--- src/rtl/rv_pkg.sv ---
// rtl/rv_pkg.sv - shared formats, opcodes, NOP word and loader states
package rv_pkg;

  typedef enum logic [3:0] {
    FMT_R     = 4'd0,
    FMT_I     = 4'd1,
    FMT_L     = 4'd2,
    FMT_S     = 4'd3,
    FMT_B     = 4'd4,
    FMT_LUI   = 4'd5,
    FMT_AUIPC = 4'd6,
    FMT_JAL   = 4'd7,
    FMT_JALR  = 4'd8
  } fmt_t;

  localparam logic [6:0] OP_R     = 7'b0110011;
  localparam logic [6:0] OP_I     = 7'b0010011;
  localparam logic [6:0] OP_L     = 7'b0000011;
  localparam logic [6:0] OP_S     = 7'b0100011;
  localparam logic [6:0] OP_B     = 7'b1100011;
  localparam logic [6:0] OP_LUI   = 7'b0110111;
  localparam logic [6:0] OP_AUIPC = 7'b0010111;
  localparam logic [6:0] OP_JAL   = 7'b1101111;
  localparam logic [6:0] OP_JALR  = 7'b1100111;

  // addi x0,x0,0
  localparam logic [31:0] NOP_WORD = 32'h00000013;

  typedef enum logic [1:0] {
    ST_IDLE  = 2'd0,
    ST_RUN   = 2'd1,
    ST_FLUSH = 2'd2,
    ST_DONE  = 2'd3
  } state_t;

endpackage

--- src/rtl/instr_pack.sv ---
// rtl/instr_pack.sv - combinational field-to-RV32I word packer with illegal-format flag
module instr_pack
  import rv_pkg::*;
#(
  parameter logic [31:0] NOP_WORD = rv_pkg::NOP_WORD
) (
  input  logic [3:0]  fmt,
  input  logic [4:0]  rd,
  input  logic [4:0]  rs1,
  input  logic [4:0]  rs2,
  input  logic [2:0]  funct3,
  input  logic [6:0]  funct7,
  input  logic [31:0] imm,
  output logic [31:0] word,
  output logic        illegal
);

  // Select the field layout for the requested format; unknown formats become a NOP
  always_comb begin
    logic [11:0] i_imm;
    word    = NOP_WORD;
    illegal = 1'b0;
    // Shift-immediate forms carry funct7 in the upper immediate bits
    if (funct3 == 3'b001 || funct3 == 3'b101) begin
      i_imm = {funct7, imm[4:0]};
    end else begin
      i_imm = imm[11:0];
    end
    case (fmt)
      FMT_R:     word = {funct7, rs2, rs1, funct3, rd, OP_R};
      FMT_I:     word = {i_imm, rs1, funct3, rd, OP_I};
      FMT_L:     word = {imm[11:0], rs1, funct3, rd, OP_L};
      FMT_JALR:  word = {imm[11:0], rs1, 3'b000, rd, OP_JALR};
      FMT_S:     word = {imm[11:5], rs2, rs1, funct3, imm[4:0], OP_S};
      FMT_B:     word = {imm[12], imm[10:5], rs2, rs1, funct3, imm[4:1], imm[11], OP_B};
      FMT_LUI:   word = {imm[31:12], rd, OP_LUI};
      FMT_AUIPC: word = {imm[31:12], rd, OP_AUIPC};
      FMT_JAL:   word = {imm[20], imm[10:1], imm[11], imm[19:12], rd, OP_JAL};
      default: begin
        word    = NOP_WORD;
        illegal = 1'b1;
      end
    endcase
  end

endmodule

--- src/rtl/instr_encoder_loader.sv ---
// rtl/instr_encoder_loader.sv - encodes instruction requests and streams them into IMEM from address 0
module instr_encoder_loader
  import rv_pkg::*;
#(
  parameter int          ADDR_W   = 10,
  parameter logic [31:0] NOP_WORD = rv_pkg::NOP_WORD
) (
  input  logic              clk,
  input  logic              reset,
  input  logic              start,
  input  logic              in_valid,
  output logic              in_ready,
  input  logic [3:0]        in_fmt,
  input  logic [4:0]        in_rd,
  input  logic [4:0]        in_rs1,
  input  logic [4:0]        in_rs2,
  input  logic [2:0]        in_funct3,
  input  logic [6:0]        in_funct7,
  input  logic [31:0]       in_imm,
  input  logic              in_last,
  output logic              imem_we,
  output logic [ADDR_W-1:0] imem_addr,
  output logic [31:0]       imem_wdata,
  output logic              busy,
  output logic              done,
  output logic              overflow,
  output logic              err
);

  localparam logic [ADDR_W-1:0] LAST_ADDR = {ADDR_W{1'b1}};

  state_t            state;
  state_t            state_next;
  logic [ADDR_W-1:0] addr;
  logic              full_end;
  logic [31:0]       packed_word;
  logic              packed_illegal;
  logic              accept;
  logic              at_last_addr;

  instr_pack #(.NOP_WORD(NOP_WORD)) u_pack (
    .fmt     (in_fmt),
    .rd      (in_rd),
    .rs1     (in_rs1),
    .rs2     (in_rs2),
    .funct3  (in_funct3),
    .funct7  (in_funct7),
    .imm     (in_imm),
    .word    (packed_word),
    .illegal (packed_illegal)
  );

  assign accept       = in_valid & in_ready;
  assign at_last_addr = (addr == LAST_ADDR);

  // Session state register
  always_ff @(posedge clk) begin
    if (reset) begin
      state <= ST_IDLE;
    end else begin
      state <= state_next;
    end
  end

  // Next-state and status outputs; a full IMEM ends the session like in_last
  always_comb begin
    state_next = state;
    in_ready   = 1'b0;
    busy       = 1'b0;
    done       = 1'b0;
    case (state)
      ST_IDLE: begin
        if (start) state_next = ST_RUN;
      end
      ST_RUN: begin
        in_ready = 1'b1;
        busy     = 1'b1;
        if (accept && (in_last || at_last_addr)) state_next = ST_FLUSH;
      end
      ST_FLUSH: begin
        busy       = 1'b1;
        state_next = ST_DONE;
      end
      ST_DONE: begin
        done       = 1'b1;
        state_next = ST_IDLE;
      end
      default: state_next = ST_IDLE;
    endcase
  end

  // Address counter, registered write port and sticky flags
  always_ff @(posedge clk) begin
    if (reset) begin
      addr       <= '0;
      full_end   <= 1'b0;
      err        <= 1'b0;
      overflow   <= 1'b0;
      imem_we    <= 1'b0;
      imem_addr  <= '0;
      imem_wdata <= '0;
    end else begin
      imem_we <= accept;
      if (accept) begin
        imem_addr  <= addr;
        imem_wdata <= packed_word;
        addr       <= addr + 1'b1;
        if (packed_illegal) err <= 1'b1;
        if (at_last_addr && !in_last) full_end <= 1'b1;
      end
      if (state == ST_IDLE && start) begin
        addr     <= '0;
        err      <= 1'b0;
        overflow <= 1'b0;
        full_end <= 1'b0;
      end
      // Requests arriving after the memory filled up are dropped but flagged
      if ((state == ST_FLUSH || state == ST_DONE) && full_end && in_valid) begin
        overflow <= 1'b1;
      end
    end
  end

endmodule
--- config.mk ---
export PLATFORM = asap7
export DESIGN_NAME = instr_encoder_loader
export DESIGN_NICKNAME = d
export VERILOG_FILES = /design/src/rtl/rv_pkg.sv /design/src/rtl/instr_pack.sv /design/src/rtl/instr_encoder_loader.sv
export SDC_FILE = /design/constraint.sdc
export NUM_CORES = 1
export LEC_CHECK = 0
export ABC_AREA = 1
export BUFFER_PORTS_ARGS = -buffer_cell BUFx2_ASAP7_75t_R
export CORE_ASPECT_RATIO = 1.25
export CORE_MARGIN = 1.2
export CORE_UTILIZATION = 25
export CORNER = BC
export CTS_BUF_LIST = BUFx4_ASAP7_75t_R BUFx8_ASAP7_75t_R
export DETAILED_ROUTE_END_ITERATION = 12
export GPL_ROUTABILITY_DRIVEN = 1
export HOLD_SLACK_MARGIN = 6.0
export MAX_ROUTING_LAYER = M5
export SETUP_SLACK_MARGIN = 15.0
export SYNTH_ARGS = -nofsm -noshare
export SYNTH_HDL_FRONTEND = slang
export SYNTH_SLANG_ARGS = --single-unit
--- constraint.sdc ---
# times in ps, capacitances in fF
create_clock -name clk -period 500 [get_ports clk]
set_input_delay 0 -clock clk [delete_from_list [all_inputs] [get_ports clk]]
set_output_delay 0 -clock clk [all_outputs]
set_load 1 [all_outputs]
==> results of run 1 <==
-- registers in the layout, summed over array words and instances, names as in the netlist --
| name | flops |
|---|---|
| err | 1 |
| imem_addr | 10 |
| overflow | 1 |
| imem_wdata | 31 |
| addr | 10 |
| imem_we | 1 |
| state | 2 |
| full_end | 1 |
-- kinds of logic (layout without fill, tap and decap cells) --
family | count (synthesis) | after routing | share of synthesized area
AND/OR/NAND/NOR | 92 | 92 | 0.185
flip-flops | 57 | 57 | 0.340
buffers and inverters | 115 | 405 | 0.132
XOR/XNOR | 1 | 1 | 0.00328
AO/OA/AOI/OAI | 151 | 151 | 0.341
-- cell usage after synthesis --
cell type,instances
INVx1,95
DFFHQNx1,57
AOI21x1,39
OA21x2,36
AO21x1,35
OAI21x1,32
NOR2x1,30
NAND2x1,25
BUFx2,9
AND2x2,8
AND3x1,8
AOI221x1,5
NAND2x2,5
NOR2x2,5
NAND3x1,4
AOI211x1,3
BUFx12f,3
BUFx6f,3
INVx3,2
OR3x1,2
OR4x1,2
AND4x1,1
AO32x1,1
BUFx3,1
BUFx4f,1
INVx2,1
NOR3x1,1
OR2x2,1
XOR2x2,1
-- how the worst max path moves through the flow --
| stage | end | cells after the start | startpoint | slack [ps] |
|---|---|---|---|---|
| floorplan | addr[5] | 8 | state[1] | 326 |
| global placement | addr[9] | 8 | state[1] | 180 |
| detailed placement | addr[9] | 7 | state[0] | 174 |
| CTS | addr[9] | 7 | state[0] | 178 |
| global route | addr[9] | 8 | state[1] | 160 |
| finish | addr[9] | 7 | state[0] | 171 |
-- layout make-up --
type                            count  area (um2)
Timing Repair Buffer              292        21.3
Fill cell                         954         118
Clock buffer                       12        1.37
Sequential cell                    57        16.6
Clock inverter                      3       0.190
Multi-Input combinational cell    244        25.9
Inverter                           98        4.36
Tap cell                          114        3.32
-- placed cells by master, fill, tap and decap left out, types with 2 or more instances in the layout --
cell type	netlist	layout
OR4x1	2	2
DFFHQNx1	57	57
AND3x1	8	8
OAI21x1	32	32
INVx3	2	3
AOI211x1	3	3
NAND2x1	25	25
BUFx4	0	10
INVx1	95	95
AOI221x1	5	5
BUFx2	9	292
AND2x2	8	8
INVx2	1	3
OR3x1	2	2
BUFx8	0	2
NOR2x1	30	30
NAND2x2	5	5
NOR2x2	5	5
NAND3x1	4	4
AO21x1	35	35
AOI21x1	39	39
OA21x2	36	36
-- per-layer routing --
layer	up-vias	global-route usage	share of wire
M1	1894	-	-
M2	2281	0.116	0.36
M3	209	0.136	0.52
M4	77	0.0217	0.064
M5	0	0.0202	0.050
M6	0	-	0
M7	-	-	0
-- worst reg2reg max path, stage by stage, from the launching register on --
cell	delay [ps]
DFFHQNx1	58
NOR2x2	23
NAND2x2	57
INVx3	96
NAND2x1	42
INVx1	18
AO21x1	21
NOR2x1	8
-- metrics by stage --
stage               hold slack [ps]  instances  instance area, um2
detailed placement             13.7        626                58.4
global placement               13.4        626                58.4
global route                   7.92        820                73.0
finish                         8.93        820                73.0
CTS                           -10.7        770                69.4
floorplan                     0.202        416                48.9
-- power groups by stage --
| stage | registers [mW] | clock network, mW | logic, mW |
|---|---|---|---|
| after floorplan | 0.204 | 0 | 0.0855 |
| after global placement | 0.206 | 0 | 0.115 |
| after detailed placement | 0.206 | 0 | 0.116 |
| after CTS | 0.200 | 0.133 | 0.142 |
| after global routing | 0.201 | 0.138 | 0.160 |
| final | 0.200 | 0.131 | 0.152 |
==> summary.txt, run 1 <==
Status
  – Status: finished, final reports clean

Global route
  – Global-route wire length before repair: 2090 um
  – Total global routing overflow: 0
  – Largest net degree at the start of global routing: 45
  – Vias in the first global route: about 4,500
  – Total track usage: 0.0792

Worst hold path
  – Hold_sp: in_imm[4]
  – Hold path depth: 6
  – Hold Crit Class: primary input to flip-flop
  – Hold EP: imem_wdata[11]

Route
  – Routed Antenna Nets: 0
  – Drt first pass iters: 4
  – M4 Wirelength: just under 90 um
  – Drt wl/cell: ~1.7 um
  – Avg Vias per Cell: around 5.4
  – Final wirelength: approximately 1400 um
  – WL M2: ~490 um
  – Iteration-0 DRC count of the detailed router: 29
  – DRC viols: 0
  – M3 wire len: around 710 um
  – Vias: between 4,000 and 5,000

Floorplan
  – Die area: approximately 270 um2
  – Die Width: about 15 um
  – Core area: roughly 190 um2
  – Die Y: ~18 um
  – Initial Utilization: 0.256
  – Num rows: 57
  – Io pins: 114

Timing
  – Slew at the pin with the worst max-slew slack: roughly 160 ps
  – Pins Over Slew Limit: 0
  – Relative slew slack: 0.496
  – Total negative setup slack: 0 ps
  – Setup Skew: around 2.5 ps
  – Final Hold Fails: 0
  – Setup violations, final: 0
  – RSZ-0062 raised after global routing: no
  – Final critical-path setup slack: roughly 170 ps
  – Period minus WS final: approximately 330 ps
  – Crit share post-route: 0.658
  – Fmax: slightly above 3000 MHz

Synth
  – Post-Synthesis Cell Area: just under 50 um2
  – Syn nets: a little under 500
  – Post-Syn Instances: 416
  – Synth cell types: 29
  – Synth area leader: DFFHQNx1
  – Synthesized flop and latch total: 57
  – Mapped Avg Cell Area: between 0.1 and 0.15 um2
  – Post-synthesis sequential area ratio: 0.340
  – Synth top area share: 0.340
  – Yosys warnings: 1
  – Top post-synthesis cells by area: DFFHQNx1, AOI21x1, INVx1, OAI21x1, OA21x2

CTS
  – Root buffer cell: BUFx4
  – CTS tree: built
  – Longest Clk Path Bufs: 2
  – Htree depth: 3
  – Worst skew pair latency: 45 ps
  – Clock buffer count from CTS: 9
  – Worst-path clk slew: approximately 16 ps
  – Sink Count: 57
  – CTS-repair resized insts: 0
  – Post-CTS setup buffers: 0
  – Hold-fix buffers, CTS: around 130

Cells and area
  – Final core utilization: 0.382
  – Layout cell share with drive strength beyond 1: 0.518
  – Antenna diodes: 0
  – Nets: 768
  – Synth-to-Final Area Change: 49.2%

Power
  – Sw frac: 0.296
  – P_int: 0.340 mW
  – Clk pwr share: 0.271
  – VDD IR-drop max: roughly 1.6 mV
  – Final total power: roughly 0.48 mW
  – Sw power: about 0.14 mW
  – PD cells: between 6000 and 7000 nW/um2
  – Lkg Pwr: ~43 nW
  – Combinational Power Share: 0.315
  – Sequential share of power: 0.414

Run
  – Max Cap Viol: 0

Worst setup path
  – CP cell instances: NOR2x2 > NAND2x2 > INVx3 > NAND2x1 > INVx1 > AO21x1 > NOR2x1
  – Buf/Inv on CP: 2
  – R2R setup slack: 171 ps
  – CP top delay family: simple AND/OR/NAND/NOR gates
  – CP Max Fanout: between 40 and 50
  – CP max stage cell: INVx3
  – Critical Path RT: roughly 540 ps
  – Worst setup EP type: flip-flop
  – Crit path largest cell delay: roughly 78 ps
  – Worst r2r src: state[0]
  – R2R cell count: 7
  – Setup CP Type: flip-flop to flip-flop
  – Worst r2r dst: addr[9]
  – Startpoint Class: flip-flop
  – Arrival time worst endpoint: around 370 ps

Placed design
  – Hpwl dp: 1010 um
  – GP Congestion: roughly 0.54
  – Post-Place Worst Slack: 174 ps
  – IO Port Bufs: about 110
No activity file was read; power rests on OpenSTA's default activity.
==> run 2: changes to the inputs <==
- clock period: 500 -> 330 ps (I/O delays scaled with it)
==> run 2 against run 1 <==
Core utilization down 0.061 points. Clock-buffer cell count unchanged. Fmax up 37%. Sequential power up 51%. Sequential share of layout area about the same. Flip-flop and latch count unchanged. Final area down 0.16%. Largest power group unchanged. Setup slack worse by 81 ps. Clock skew up 1.0 ps. Hold slack worse by 2.7 ps.
==> summary.txt, run 2 (same netlist as run 1, synthesis figures left out) <==
Route
  – WL M2: 482 um
  – DRC viols: 0
  – Final wirelength: 1340 um
  – Drt first pass iters: 2
  – Avg Vias per Cell: about 5.5
  – M4 Wirelength: 88 um
  – M3 wire len: slightly below 700 um
  – Iteration-0 DRC count of the detailed router: 16
  – Drt wl/cell: 1.63 um
  – Routed Antenna Nets: 0
  – Vias: between 4,000 and 5,000

Floorplan
  – Core area: about 190 um2
  – Die area: about 270 um2
  – Initial Utilization: 0.256
  – Die Y: approximately 18 um
  – Io pins: 114
  – Die Width: about 15 um
  – Num rows: 57

Power
  – Final total power: 0.725 mW
  – VDD IR-drop max: 2.41 mV
  – PD cells: just under 10,000 nW/um2
  – Lkg Pwr: between 40 and 50 nW

Placed design
  – IO Port Bufs: roughly 110
  – Dpl cells: roughly 630
  – Post-Place Worst Slack: a little over 100 ps
  – Hpwl dp: about 1000 um
  – GP Congestion: ~0.55

Timing
  – Setup violations, final: 0
  – Setup Skew: 3.46 ps
  – Pins Over Slew Limit: 0
  – Period minus WS final: approximately 240 ps
  – Relative slew slack: 0.625
  – Crit share post-route: 0.727
  – RSZ-0062 raised after global routing: no
  – Total negative setup slack: 0 ps
  – Fmax: about 4200 MHz
  – Final Hold Fails: 0
  – Final critical-path setup slack: approximately 90 ps
  – Slew at the pin with the worst max-slew slack: 120 ps

CTS
  – CTS-repair resized insts: 0
  – Worst-path clk slew: 15 ps
  – Longest Clk Path Bufs: 2
  – Worst skew pair latency: between 40 and 50 ps
  – Root buffer cell: BUFx4
  – Sink Count: 57
  – Htree depth: 3
  – CTS tree: built
  – Clock buffer count from CTS: 9

Global route
  – Vias in the first global route: approximately 4,600
  – Total global routing overflow: 0
  – Largest net degree at the start of global routing: 44
  – Global-route wire length before repair: 2090 um
  – Total track usage: 0.0786

Worst setup path
  – Critical Path RT: roughly 370 ps
  – Worst setup EP type: flip-flop
  – Arrival time worst endpoint: 283 ps
  – CP Max Fanout: 43
  – Startpoint Class: flip-flop
  – Setup CP Type: flip-flop to flip-flop

Cells and area
  – Biggest registers after layout: imem_wdata: 31 flops, addr: 10 flops, imem_addr: 10 flops
  – Leading cell type in the layout, fill and taps excluded: BUFx2
  – Nets: about 770
  – Antenna diodes: 0
  – Most frequent cells in the layout: BUFx2, INVx1, DFFHQNx1
  – Largest reg by FF count: imem_wdata
  – Layout cell share with drive strength beyond 1: 0.518
  – Synth-to-Final Area Change: 49.0%
  – Fill cells: around 960
  – Final Non-Filler Cells: a little over 800
  – Max FFs per register: 31

Status
  – Status: finished, final reports clean

Worst hold path
  – Hold Crit Class: primary input to flip-flop

Run
  – Max Cap Viol: 0
-- run 2: changes by cell type in the layout (fill, tap and decap cells not counted) --
cell and change:
BUFx2 -2, BUFx3 +1, BUFx4 +1, BUFx8 -1, INVx3 -1, INVx4 +1
-- run 2: timing repair --
| item | 4_1_cts | 5_1_grt |
|---|---|---|
| hold buffers | 129 | 48 |
| setup buffers | 0 | 0 |
| hold endpoints to repair | 40 | 16 |
-- run 2: critical path: stages (launching register included) --
cell and delay [ps]:
DFFHQNx1 58, NOR2x2 23, NAND2x2 14, BUFx3 44, NOR2x1 40, AO21x1 23, OA21x2 13, BUFx2 13
-- run 2: final timing paths --
path         startpoint  slack, ps  depth (start not counted)              to
max            state[0]         90                          7  imem_wdata[14]
min          in_imm[14]          6                          6  imem_wdata[14]
max reg2reg    state[0]         90                          7  imem_wdata[14]
min reg2reg         err         36                          1             err
-- run 2: stage by stage --
stage / hold WS [ps] / cell area (um2) / utilization
2_1_floorplan: 0.202 / 48.9 / -
3_3_place_gp: 13.6 / 58.5 / 0.306
3_5_place_dp: 13.6 / 58.5 / 0.306
4_1_cts: -11.0 / 69.4 / 0.363
5_1_grt: 6.56 / 72.9 / 0.381
6_report: 6.22 / 72.9 / 0.381
-- run 2: cell type report --
type	count	area (um2)	area share
clock buffers	12	1.30	0.0178
clock inverters	3	0.204	0.00280
inverters	98	4.36	0.0598
multi-input cells	244	25.9	0.355
flip-flops and latches	57	16.6	0.228
well taps	114	3.32	0.0456
repair buffers	291	21.2	0.291
-- run 2: metal layers --
metal  vias to the layer above  share of wire  GRT usage
M1                        1892              -          -
M2                        2318           0.36      0.118
M3                         224           0.51      0.129
M4                          82          0.066     0.0196
M5                           0          0.061     0.0256
M6                           0              0          -
M7                           -              0          -
-- run 2: power by group --
group          total (mW)  switching, mW  internal (mW)
Clock               0.193         0.0969         0.0962
Sequential          0.303         0.0117          0.291
Combinational       0.229          0.109          0.120
Total               0.725          0.217          0.508
==> run 3: changes to the inputs <==
- ABC_AREA: 1 -> 0
- clock period: 330 -> 211 ps (I/O delays scaled with it)
==> run 3 against run 2 <==
Synthesized cell count down 22%. Register-to-register slack worse by 67 ps. Largest cell class unchanged. Hold slack better by 0.47 ps. Area after synthesis fell by 15%. Sequential share of layout area rose by 3.3 points. Non-clock buffer count is 33 lower. Via count is 12% lower. Critical path type unchanged. Sequential power rose by 53%. Clock power grew 73%.
==> summary.txt, run 3 <==
Run
  – Max Cap Viol: 0

Worst setup path
  – R2R cell count: 7
  – Worst setup EP type: flip-flop
  – Critical Path RT: roughly 250 ps
  – CP Max Fanout: 51
  – Setup CP Type: flip-flop to flip-flop
  – CP max stage cell: DFFHQNx1
  – CP cell instances: BUFx3 > INVx1 > AND3x1 > BUFx10 > OA211x2 > AOI211x1 > BUFx2
  – Crit path largest cell delay: roughly 41 ps
  – Arrival time worst endpoint: between 200 and 250 ps
  – Startpoint Class: flip-flop

Timing
  – Setup violations, final: 0
  – Slew at the pin with the worst max-slew slack: ~72 ps
  – Crit share post-route: 0.892
  – Total negative setup slack: 0 ps
  – Pins Over Slew Limit: 0
  – RSZ-0062 raised after global routing: no
  – Setup Skew: 2.72 ps
  – Relative slew slack: 0.774
  – Worst hold slack: around 6.7 ps
  – Final Hold Fails: 0
  – Fmax: around 5300 MHz
  – Period minus WS final: ~190 ps
  – Final critical-path setup slack: approximately 23 ps

CTS
  – Longest Clk Path Bufs: 2
  – Root buffer cell: BUFx4
  – Sink Count: 57
  – Htree depth: 3
  – CTS tree: built
  – Clock buffer count from CTS: 9
  – Worst-path clk slew: about 18 ps
  – Worst skew pair latency: 47 ps

Synth
  – Synth cell count leaders: DFFHQNx1, INVx1, OA211x2, OA21x2, AO221x1
  – Synth area leader: DFFHQNx1
  – Top-count cell post-synth: DFFHQNx1
  – Asr flop ratio synth: 0
  – Synthesized flop and latch total: 57
  – Post-Syn Instances: approximately 330
  – Synth cell types: 28
  – Top post-synthesis cells by area: DFFHQNx1, AO221x1, OA211x2, OA21x2, INVx1
  – Post-synthesis sequential area ratio: 0.400
  – Top FF cell, synth: DFFHQNx1
  – Post-Synthesis Cell Area: roughly 42 um2
  – Synth top area share: 0.400
  – Mapped Avg Cell Area: about 0.13 um2
  – Yosys warnings: 1
  – Syn nets: between 300 and 400

Power
  – VDD IR-drop max: approximately 3.6 mV
  – Final total power: around 1.1 mW
  – Lkg Pwr: ~40 nW
  – PD cells: ~17,000 nW/um2

Cells and area
  – Synth-to-Final Area Change: 53.6%
  – Leading cell type in the layout, fill and taps excluded: BUFx2
  – Largest reg by FF count: imem_wdata
  – Nets: around 640
  – Biggest registers after layout: imem_wdata: 31 flops, addr: 10 flops, imem_addr: 10 flops
  – Layout cell share with drive strength beyond 1: 0.627
  – Antenna diodes: 0
  – Final core utilization: 0.397
  – Max FFs per register: 31
  – Most frequent cells in the layout: BUFx2, DFFHQNx1, INVx1

Floorplan
  – Die Width: ~14 um
  – Initial Utilization: 0.258
  – Io pins: 114
  – Die area: 234 um2
  – Die Y: roughly 17 um
  – Core area: around 160 um2
  – Num rows: between 50 and 60

Placed design
  – Hpwl dp: approximately 900 um
  – Post-Place Worst Slack: 15.0 ps
  – IO Port Bufs: approximately 110
  – GP Congestion: a little under 0.6

Route
  – M3 wire len: 606 um
  – Iteration-0 DRC count of the detailed router: 84
  – DRC viols: 0
  – Vias: 3,991
  – M4 Wirelength: between 80 and 90 um
  – Avg Vias per Cell: between 5 and 6
  – WL M2: around 450 um
  – Final wirelength: around 1200 um
  – Drt first pass iters: 4
  – Drt wl/cell: around 1.8 um
  – Routed Antenna Nets: 0

Worst hold path
  – Hold path depth: 4
  – Hold Crit Class: primary input to flip-flop

Status
  – Status: finished, final reports clean

Global route
  – Vias in the first global route: 3,913
  – Total track usage: 0.0825
  – Total global routing overflow: 0
  – Global-route wire length before repair: roughly 1900 um
  – Largest net degree at the start of global routing: 52
## run 3: kinds of logic after synthesis
group,share of synthesized area
AOI/OAI and AO/OA,0.307
xor gates and xnor gates,0.0193
DFF,0.400
buffers and inverters,0.102
and+or+nand+nor,0.172
## run 3: layout make-up
cell class | instances | area (um2)
clock buffer | 10 | 1.09
timing repair buffer | 258 | 19.2
multi-input combinational | 192 | 20.7
tap | 104 | 3.03
fill | 829 | 96.9
clock inverter | 6 | 0.816
sequential | 57 | 16.6
inverter | 53 | 2.33
## run 3: worst paths after layout
check	startpoint	end	slack (ps)
max	state[0]	imem_wdata[5]	23
min	in_imm[0]	imem_wdata[7]	7
max reg2reg	state[0]	imem_wdata[5]	23
min reg2reg	full_end	full_end	38
## run 3: per-layer routing
| layer | GRT usage | vias to the layer above | part of all wire |
|---|---|---|---|
| M1 | - | 1638 | - |
| M7 | - | - | 0 |
| M6 | - | 0 | 0 |
| M3 | 0.131 | 221 | 0.49 |
| M5 | 0.0377 | 0 | 0.080 |
| M2 | 0.121 | 2041 | 0.36 |
| M4 | 0.0196 | 91 | 0.071 |
## run 3: power by group
| group | internal, mW | total, mW | leakage [nW] | switching (mW) |
|---|---|---|---|---|
| combinational | 0.173 | 0.301 | 29.6 | 0.128 |
| clock | 0.145 | 0.333 | 1.32 | 0.188 |
| sequential | 0.453 | 0.463 | 9.34 | 0.00946 |
| total | 0.771 | 1.10 | 40.3 | 0.326 |
## run 3: timing repair
item | in CTS | in global routing
endpoints found under the setup margin | 0 | 4
hold buffers | 110 | 20
setup buffers | 0 | 4
endpoints found under the hold margin | 39 | 7
gates resized for setup | 0 | 3
## run 3: metrics by stage
step	cells	cell area [um2]
2_1_floorplan	326	41.5
3_3_place_gp	530	52.0
3_5_place_dp	530	52.0
4_1_cts	656	61.9
5_1_grt	680	63.8
6_report	680	63.8
## run 3: worst max-delay path, delay by kind of cell (launching register included)
kind	cells	cell delay, ps
buffers and inverters	4	61
and+or+nand+nor	1	13
DFF	1	41
AOI/OAI and AO/OA	2	50
